### config.mk
export PLATFORM = ihp-sg13g2
export DESIGN_NAME = xosera_bus_initiator
export DESIGN_NICKNAME = d
export VERILOG_FILES = /design/src/rtl/xosera_bus_initiator.sv
export SDC_FILE = /design/constraint.sdc
export NUM_CORES = 1
export LEC_CHECK = 0
export BUFFER_PORTS_ARGS = -buffer_cell sg13g2_buf_2
export CORE_ASPECT_RATIO = 1.5
export CORE_UTILIZATION = 30
export DETAILED_ROUTE_END_ITERATION = 10
export GPL_TIMING_DRIVEN = 0
export PLACE_DENSITY = 0.6
export SETUP_SLACK_MARGIN = 0.1
export SLEW_MARGIN = 40
export SYNTH_ARGS = -nofsm -noshare
export SYNTH_HDL_FRONTEND = slang
export SYNTH_SLANG_ARGS = --single-unit
### constraint.sdc
create_clock -name clk -period 2.7 [get_ports clk]
set_clock_uncertainty 0.2 [all_clocks]
set_input_delay 0.27 -clock clk [delete_from_list [all_inputs] [get_ports clk]]
set_output_delay 0.27 -clock clk [all_outputs]
set_load 0.01 [all_outputs]
### src/rtl/xosera_bus_initiator.sv
// Host-side initiator for the Xosera 8-bit register bus.
// Splits word/byte requests into DTACK-paced byte cycles, even byte first.
module xosera_bus_initiator #(
  parameter int SETUP_CYCLES    = 2,
  parameter int STROBE_MIN      = 2,
  parameter int RECOVERY_CYCLES = 2,
  parameter int TIMEOUT_CYCLES  = 255,
  parameter int TW              = 8
) (
  input  logic        clk,
  input  logic        reset_i,
  input  logic        req_valid_i,
  output logic        req_ready_o,
  input  logic        req_rd_nwr_i,
  input  logic        req_word_i,
  input  logic        req_odd_i,
  input  logic [3:0]  req_reg_i,
  input  logic [15:0] req_data_i,
  output logic        rsp_valid_o,
  output logic [15:0] rsp_data_o,
  output logic        rsp_err_o,
  output logic        bus_cs_n_o,
  output logic        bus_rd_nwr_o,
  output logic [4:0]  bus_addr_o,
  output logic [7:0]  bus_data_o,
  output logic        bus_data_oe_o,
  input  logic [7:0]  bus_data_i,
  input  logic        bus_dtack_n_i
);

  typedef enum logic [2:0] {
    IDLE, SETUP, STROBE, RELEASE, RECOVER, DONE
  } state_t;

  localparam logic [TW-1:0] SETUP_N = TW'(SETUP_CYCLES);
  localparam logic [TW-1:0] SMIN_N  = TW'(STROBE_MIN);
  localparam logic [TW-1:0] RECOV_N = TW'(RECOVERY_CYCLES);
  localparam logic [TW-1:0] TMO_N   = TW'(TIMEOUT_CYCLES);

  state_t        state;
  logic [TW-1:0] cnt;
  logic [TW-1:0] cnt_inc;
  logic [1:0]    sync;
  logic          dtk;
  logic          l_rd;
  logic          l_word;
  logic [7:0]    l_lo;
  logic          abort;
  logic [15:0]   rd_buf;

  assign dtk     = sync[1];
  assign cnt_inc = cnt + 1'b1;

  always_ff @(posedge clk or posedge reset_i) begin
    if (reset_i) sync <= 2'b11;
    else         sync <= {sync[0], bus_dtack_n_i};
  end

  always_ff @(posedge clk or posedge reset_i) begin
    if (reset_i) begin
      state         <= IDLE;
      cnt           <= '0;
      l_rd          <= 1'b1;
      l_word        <= 1'b0;
      l_lo          <= '0;
      abort         <= 1'b0;
      rd_buf        <= '0;
      req_ready_o   <= 1'b1;
      rsp_valid_o   <= 1'b0;
      rsp_data_o    <= '0;
      rsp_err_o     <= 1'b0;
      bus_cs_n_o    <= 1'b1;
      bus_rd_nwr_o  <= 1'b1;
      bus_addr_o    <= '0;
      bus_data_o    <= '0;
      bus_data_oe_o <= 1'b0;
    end else begin
      unique case (state)
        IDLE: begin
          if (req_valid_i && req_ready_o) begin
            l_rd          <= req_rd_nwr_i;
            l_word        <= req_word_i;
            l_lo          <= req_data_i[7:0];
            abort         <= 1'b0;
            rd_buf        <= '0;
            rsp_err_o     <= 1'b0;
            req_ready_o   <= 1'b0;
            bus_rd_nwr_o  <= req_rd_nwr_i;
            bus_addr_o    <= {req_reg_i, ~req_word_i & req_odd_i};
            bus_data_o    <= (!req_word_i && req_odd_i) ?
                             req_data_i[7:0] : req_data_i[15:8];
            bus_data_oe_o <= !req_rd_nwr_i;
            cnt           <= '0;
            state         <= SETUP;
          end
        end
        SETUP: begin
          if (cnt_inc >= SETUP_N) begin
            bus_cs_n_o <= 1'b0;
            cnt        <= '0;
            state      <= STROBE;
          end else begin
            cnt <= cnt_inc;
          end
        end
        STROBE: begin
          if (!dtk && cnt_inc >= SMIN_N) begin
            if (l_rd) begin
              if (bus_addr_o[0]) rd_buf[7:0]  <= bus_data_i;
              else               rd_buf[15:8] <= bus_data_i;
            end
            bus_cs_n_o <= 1'b1;
            cnt        <= '0;
            state      <= RELEASE;
          end else if (cnt_inc >= TMO_N) begin
            bus_cs_n_o    <= 1'b1;
            bus_data_oe_o <= 1'b0;
            rsp_err_o     <= 1'b1;
            abort         <= 1'b1;
            cnt           <= '0;
            state         <= RECOVER;
          end else begin
            cnt <= cnt_inc;
          end
        end
        RELEASE: begin
          // write data stays on the bus until the target lets go of DTACK
          if (dtk) begin
            bus_data_oe_o <= 1'b0;
            cnt           <= '0;
            state         <= RECOVER;
          end else if (cnt_inc >= TMO_N) begin
            bus_data_oe_o <= 1'b0;
            rsp_err_o     <= 1'b1;
            abort         <= 1'b1;
            cnt           <= '0;
            state         <= RECOVER;
          end else begin
            cnt <= cnt_inc;
          end
        end
        RECOVER: begin
          if (cnt_inc >= RECOV_N) begin
            cnt <= '0;
            if (l_word && !bus_addr_o[0] && !abort) begin
              bus_addr_o[0] <= 1'b1;
              bus_data_o    <= l_lo;
              bus_data_oe_o <= !l_rd;
              state         <= SETUP;
            end else begin
              rsp_valid_o <= 1'b1;
              if (l_rd) rsp_data_o <= rd_buf;
              state <= DONE;
            end
          end else begin
            cnt <= cnt_inc;
          end
        end
        DONE: begin
          rsp_valid_o <= 1'b0;
          req_ready_o <= 1'b1;
          state       <= IDLE;
        end
        default: state <= IDLE;
      endcase
    end
  end

endmodule

==> metrics.txt, run 1 <==
clock slew at reported path FFs=around 0.030 ns; routed length on Metal2=7.79 mm; final wirelength=~14 mm; Final setup violation count=0; DR WL Metal3=roughly 6.0 mm; Setup TNS Final=0 ns; pwr dens=~540 nW/um^2; detailed placement HPWL=between 10 and 15 mm; count of cell types in the netlist=32; Row Count=47; largest family of logic cells by synthesized area=simple AND/OR/NAND/NOR gates; Least-Margin Pin Slew=between 0.3 and 0.4 ns; CP Max Fanout=8; post-synthesis mux area share=0.0804; failing checks=max-fanout violations; Die ar.=approximately 34,000 um^2; GRT Total Usage=0.0598; vias in the first global route=3,322; Post-Synthesis Cells=about 370; worst hold stages=5; Synth Register Bits=74; hold_sp=req_data_i[13]; dpl cell area=about 7400 um^2; CTS tree=done; status=finished, violations left; io pins=70; H-tree depth=4; via count=3,141; Root Driver=buf_8; DR vias/cell=roughly 6.1; Net count, final=547; Placeable Area=21,300 um^2; drc violations=0; Antenna Cells=0; Final period util=0.775; mapped cell area=around 6500 um^2; placed instance count=between 400 and 500; final core occ=0.404; worst reg-to-reg path cell count=9; Routed Antenna Nets=0; PostCTS Resize Cnt=0; Worst setup SP type=flip-flop; TritonCTS buffer count=17; Hold Crit Class=in -> reg; CP Capture Type=flip-flop; Worst Hold Path EP=bus_data_o[5]$_DFFE_PP0P_; Critical Path AT=just over 2 ns; die extent in x=156 um; final hold violation count=0; XOR/XNOR share of the synthesized area=0.00665; largest net degree at the start of global routing=17; total power=approximately 0.0046 W; Fmax achieved=478 MHz; number of setup buffers added after CTS=0; first-pass GRT wire length=22.0 mm; register area share after synthesis=0.554; Skew-Pair Late Insertion Delay=around 0.30 ns; Metal4 wire len=between 300 and 400 um; syn_nets=401; Clock Sinks=74; Die H=approximately 220 um; design area=around 8600 um^2; area grow syn2layout=31.4%; clock buffer depth=2; DRT iter0 DRCs=165; Non-Filler Instances=just over 500; Well Taps=0; Mean Syn Cell Area=between 15 and 20 um^2; WL per Instance=between 20 and 30 um; PortBufs=69; crit path kind=reg -> reg; CP required=around 2.7 ns; Overflow after GRT=0; pins over their fanout limit=1; Detailed Routing Iterations Pass 1=4; worst r2r src=state[0]$_DFFE_PP0P_; max-cap violations=0; min Tclk post-route=approximately 2.1 ns; fin. max-slew vios=0; initial antenna violation count=0; Max VDD drop=15.7 mV; RSZ-0062 raised after global routing=no; Initial Util=0.307; R2R Setup Slk=a little over 0.6 ns; RR Endpoint=bus_addr_o[3]$_DFFE_PP0P_; total number of yosys warnings=1; Slew HR=0.868; GP Congestion=~0.51; Compound-Gate Fraction of Synth Area=0.129; share of layout cells above drive strength 1=0.211; post-synthesis simple-gate area fraction=0.165; Pleak=about 860 nW
[sequential cells by signal, indices dropped and copies added (netlist names)]
| name | flops |
|---|---|
| l_rd | 1 |
| bus_data_o | 8 |
| rsp_data_o | 16 |
| cnt | 8 |
| bus_cs_n_o | 1 |
| bus_data_oe_o | 1 |
| abort | 1 |
| l_lo | 8 |
| req_ready_o | 1 |
| rsp_valid_o | 1 |
| rsp_err_o | 1 |
| bus_addr_o | 5 |
| rd_buf | 16 |
| sync | 2 |
| l_word | 1 |
| state | 3 |
[final cells by class]
cell class | count | area [um^2]
inverter | 34 | 185
fill | 1303 | 12700
clock buffer | 17 | 749
timing repair buffer | 127 | 1270
sequential | 74 | 3630
clock inverter | 6 | 32.7
buffer | 19 | 240
multi-input combinational | 239 | 2500
[timing repair]
item,4_1_cts,5_1_grt
setup endpoints to repair,0,0
hold buffers,25,0
hold endpoints to repair,33,0
[worst max-delay path, stage by stage, from the launching register on]
cell	delay (ns)
dfrbpq_1	0.20
buf_8	0.09
buf_1	0.14
or2_1	0.18
nor3_1	0.18
buf_2	0.16
buf_1	0.25
buf_8	0.15
buf_1	0.21
mux2_1	0.22
[logic make-up after synthesis]
| logic type | count (synthesis) |
|---|---|
| buffers and inverters | 53 |
| xor gates and xnor gates | 3 |
| AOI/OAI and AO/OA | 84 |
| muxes | 29 |
| and+or+nand+nor | 123 |
| DFF | 74 |
[where the power goes]
group | total [W] | switching, W | internal (W)
Combinational | 0.00114 | 0.000598 | 0.000537
Clock | 0.00127 | 0.000374 | 0.000892
Sequential | 0.00223 | 0.000157 | 0.00207
[cell usage in the layout, fill, tap and decap left out, types with 2 or more instances in the layout]
master / n
a21oi_1: 16
a21o_1: 2
or2_1: 3
buf_1: 37
nand4_1: 6
and2_1: 2
o21ai_1: 35
nor3_2: 2
nand2_2: 2
nor3_1: 3
nor2b_1: 10
xnor2_1: 3
nor2_1: 9
a221oi_1: 5
inv_1: 40
mux2_1: 29
nand3_1: 12
buf_2: 77
and4_1: 4
nor4_1: 4
buf_4: 3
nand2_1: 57
nand2b_1: 4
buf_8: 5
dlygate4sd3_1: 25
a22oi_1: 25
dfrbpq_1: 74
buf_16: 16
[cells in the mapped netlist (all sizes together)]
cell    count  area share
nor2       10       0.012
nand2b      5      0.0078
dfrbpq     74        0.55
a221oi      5       0.011
buf        19       0.037
and3        1      0.0019
nand4       6       0.010
nand3      12       0.017
o21ai      35       0.048
a22oi      25       0.041
inv        34       0.028
a21oi      17       0.024
nand2      59       0.067
xnor2       3      0.0067
mux2       29       0.080
and4        4      0.0089
nand3b      1      0.0019
or2         3      0.0042
nor2b      10       0.014
nor3        5      0.0091
a21o        2      0.0039
nor4        5       0.010
and2        2      0.0028
[through the flow]
step                      worst slack [ns]  hold WS, ns
final                                0.607       0.0762
after CTS                            0.605       0.0581
after detailed placement             0.604      -0.0100
after global routing                 0.471       0.0656
after global placement               0.169      -0.0131
after floorplan                      0.734      -0.0164
[how the worst max path moves through the flow]
stage | start | endpoint | slack [ns] | cells after the start
4_1_cts | state[0]$_DFFE_PP0P_ | bus_addr_o[1]$_DFFE_PP0P_ | 0.60 | 9
3_3_place_gp | reset_i | sync[0]$_DFF_PP1_ | 0.17 | 2
6_report | state[0]$_DFFE_PP0P_ | bus_addr_o[3]$_DFFE_PP0P_ | 0.61 | 9
2_1_floorplan | reset_i | abort$_DFFE_PP0P_ | 0.73 | 1
5_1_grt | state[0]$_DFFE_PP0P_ | bus_addr_o[3]$_DFFE_PP0P_ | 0.47 | 9
3_5_place_dp | state[0]$_DFFE_PP0P_ | bus_addr_o[1]$_DFFE_PP0P_ | 0.60 | 9
[routing by layer]
metal / share of wire / global-route usage / vias to the layer above
Metal1: - / - / 1626
Metal2: 0.55 / 0.156 / 1438
Metal3: 0.42 / 0.0900 / 77
Metal4: 0.024 / 0.000680 / 0
Metal5: 0 / 0 / -
Note: power is estimated with default switching activity, not from simulation.
==> inputs of run 2 (changes only) <==
PLACE_DENSITY = 0.61   (was 0.6)
clock period = 1.9 ns   (was 2.7 ns; I/O delays follow)
==> run 2 against run 1 <==
Net effect: the run still ends with max-fanout violations unresolved; core utilization up 0.61 points; wire length down 0.75%; non-clock buffer count up 4; design area up 1.5%; sequential share of layout area down 0.63 points; critical path depth unchanged; first-iteration DRC count down 19%; final cell count up 0.78%; critical endpoint is now bus_addr_o[2]$_DFFE_PP0P_.
==> metrics.txt, run 2 (same netlist as run 1, synthesis figures left out) <==
worst reg-to-reg path cell count=9 (unchanged); vias in the first global route=3,276 (-1.4%); Net count, final=551 (+0.73%); fin. max-slew vios=0 (unchanged); detailed placement HPWL=11.0 mm (about the same); Pleak=850 nW (-0.95%); drc violations=0 (unchanged); DRT iter0 DRCs=133 (-19%); Worst Hold Path EP=bus_data_o[1]$_DFFE_PP0P_; Die H=216 um (unchanged); Largest stage delay, worst path=0.19 ns (-0.06 ns); worst r2r src=state[1]$_DFFE_PP0P_; GRT Total Usage=0.0588 (-0.00101); min Tclk post-route=1.70 ns (-0.393 ns); share of layout cells above drive strength 1=0.237 (+0.0253); Fmax achieved=588 MHz (+23%); part of the power in registers=0.480 (-0.002); Critical-path top delay cell=dfrbpq_1; CTS tree=done; crit-path cells=buf_8, buf_2, or2_1, nor3_2, buf_2, buf_4, buf_8, buf_4, mux2_1; most common cell after layout, fill and taps aside=buf_2; Worst setup SP type=flip-flop; status=finished, violations left; Die ar.=33,600 um^2 (unchanged); clock buffer depth=2 (unchanged); H-tree depth=4 (unchanged); Root Driver=buf_8; max-cap violations=0 (unchanged); Overflow after GRT=0 (unchanged); CP startpoint=state[1]$_DFFE_PP0P_; pwr dens=757 nW/um^2 (+41%); Max VDD drop=9.35 mV (-41%); Clock Sinks=74 (unchanged); via count=3,128 (-0.41%); Skew-Pair Late Insertion Delay=0.30 ns (about the same); largest net degree at the start of global routing=17 (unchanged); Final Hold Slack=0.0128 ns (-0.0634 ns); RR Endpoint=bus_addr_o[2]$_DFFE_PP0P_; initial antenna violation count=0 (unchanged); top flop regs=rd_buf: 16 flops, rsp_data_o: 16 flops; TritonCTS buffer count=17 (unchanged); CP Capture Type=flip-flop; commonest cells after routing, fill and taps aside=buf_2 (81), dfrbpq_1 (74), nand2_1 (57), inv_1 (39), o21ai_1 (35); pins over their fanout limit=1 (unchanged); Switch Pwr=0.00160 W (+42%); final core occ=0.410 (+0.00613); Slew HR=0.867 (about the same); clock slew at reported path FFs=0.03 ns (about the same); Clk network pwr share=0.270 (-0.003); PortBufs=69 (unchanged); Initial Util=0.307 (unchanged); total power=0.00661 W (+43%); Hold Crit Class=in -> reg; Final period util=0.895 (+0.120); Placeable Area=21,300 um^2 (unchanged); pre-CTS setup slack=-0.180 ns (-0.785 ns); final wirelength=14.0 mm (-0.75%); Gate power share=0.250 (+0.005); CP Max Fanout=8 (unchanged); die extent in x=156 um (unchanged); WL per Instance=26.9 um (-1.5%); hold_sp=req_data_i[9]; Well Taps=0 (unchanged); CP required=1.87 ns (-0.80 ns); Least-Margin Pin Slew=0.332 ns (+0.00156 ns); Antenna Cells=0 (unchanged); placed instance count=467 (-0.21%); Internal=0.00501 W (+43%); io pins=70 (unchanged); GP Congestion=0.508 (-0.14%); Detailed Routing Iterations Pass 1=5 (+1); first-pass GRT wire length=21.9 mm (-0.62%); worst hold stages=5 (unchanged); RSZ-0062 raised after global routing=no; area grow syn2layout=33.4%; R2R Setup Slk=0.20 ns (-0.41 ns); switching share of power=0.243 (-0.00104); failing checks=max-fanout violations; Final setup violation count=0 (unchanged); Routed Antenna Nets=0 (unchanged); final hold violation count=0 (unchanged); DR vias/cell=6.02 (-1.2%); Critical Path AT=1.67 ns (-0.40 ns); crit path kind=reg -> reg; Row Count=47 (unchanged); Non-Filler Instances=520 (+0.78%); Final WS setup=0.200 ns (-0.407 ns)
run 2: changes by cell type in the layout (fill, tap and decap cells not counted):
cell,change
nor3_2,+1
inv_2,+1
inv_1,-1
nor4_1,-1
nor2b_1,-1
buf_1,-9
buf_4,+6
nor3_1,-1
dlygate4sd3_1,+3
nor2b_2,+1
buf_2,+4
nor4_2,+1
run 2: stage by stage:
stage / cell area (um^2) / TNS, ns
3_3_place_gp: 7180 / 0
3_5_place_dp: 7410 / -0.839
5_1_grt: 8730 / 0
6_report: 8730 / 0
4_1_cts: 8670 / 0
2_1_floorplan: 6550 / 0
run 2: power by group through the flow:
stage	clock [W]	sequential [W]	combinational [W]
final	0.00178	0.00317	0.00165
after global routing	0.00187	0.00323	0.00183
after CTS	0.00182	0.00318	0.00164
after detailed placement	0	0.00320	0.00159
after global placement	0	0.00318	0.00151
after floorplan	0	0.00319	0.000947
run 2: how the worst max path moves through the flow:
stage | endpoint | slack (ns) | cells past startpoint
after floorplan | rsp_data_o[0]$_DFFE_PP0P_ | 0.50 | 8
after global placement | sync[0]$_DFF_PP1_ | 0.33 | 2
after detailed placement | bus_addr_o[2]$_DFFE_PP0P_ | -0.18 | 9
after CTS | bus_data_o[2]$_DFFE_PP0P_ | 0.10 | 9
after global routing | rd_buf[14]$_DFFE_PP0P_ | 0.11 | 10
final | bus_addr_o[2]$_DFFE_PP0P_ | 0.20 | 9
run 2: area by class of cell:
class / count / area (um^2)
clock buffers: 17 / 749
multi-input cells: 239 / 2520
plain buffers: 19 / 245
fillers: 1303 / 12600
repair buffers: 131 / 1380
clock inverters: 6 / 32.7
inverters: 34 / 187
flip-flops and latches: 74 / 3630
run 2: routing by layer:
metal | track usage | wire, um | up-vias
Metal1 | - | - | 1636
Metal2 | 0.156 | 7950 | 1436
Metal3 | 0.0853 | 5690 | 56
Metal4 | 0.00177 | 325 | 0
Metal5 | 0 | 0 | -
run 2: worst max-delay path, delay by kind of cell (launching register included):
kind | cells | cell delay, ns
mux | 1 | 0.18
flops | 1 | 0.19
buf+inv | 6 | 0.71
simple gates | 2 | 0.31
run 2: timing repair:
| action | CTS | global route |
|---|---|---|
| hold buffers | 28 | 0 |
| pin swaps | 0 | 1 |
| setup buffers | 0 | 2 |
| cloned | 0 | 0 |
| endpoints found under the hold margin | 37 | 0 |
| gates resized for setup | 9 | 10 |
| endpoints found under the setup margin | 31 | 36 |
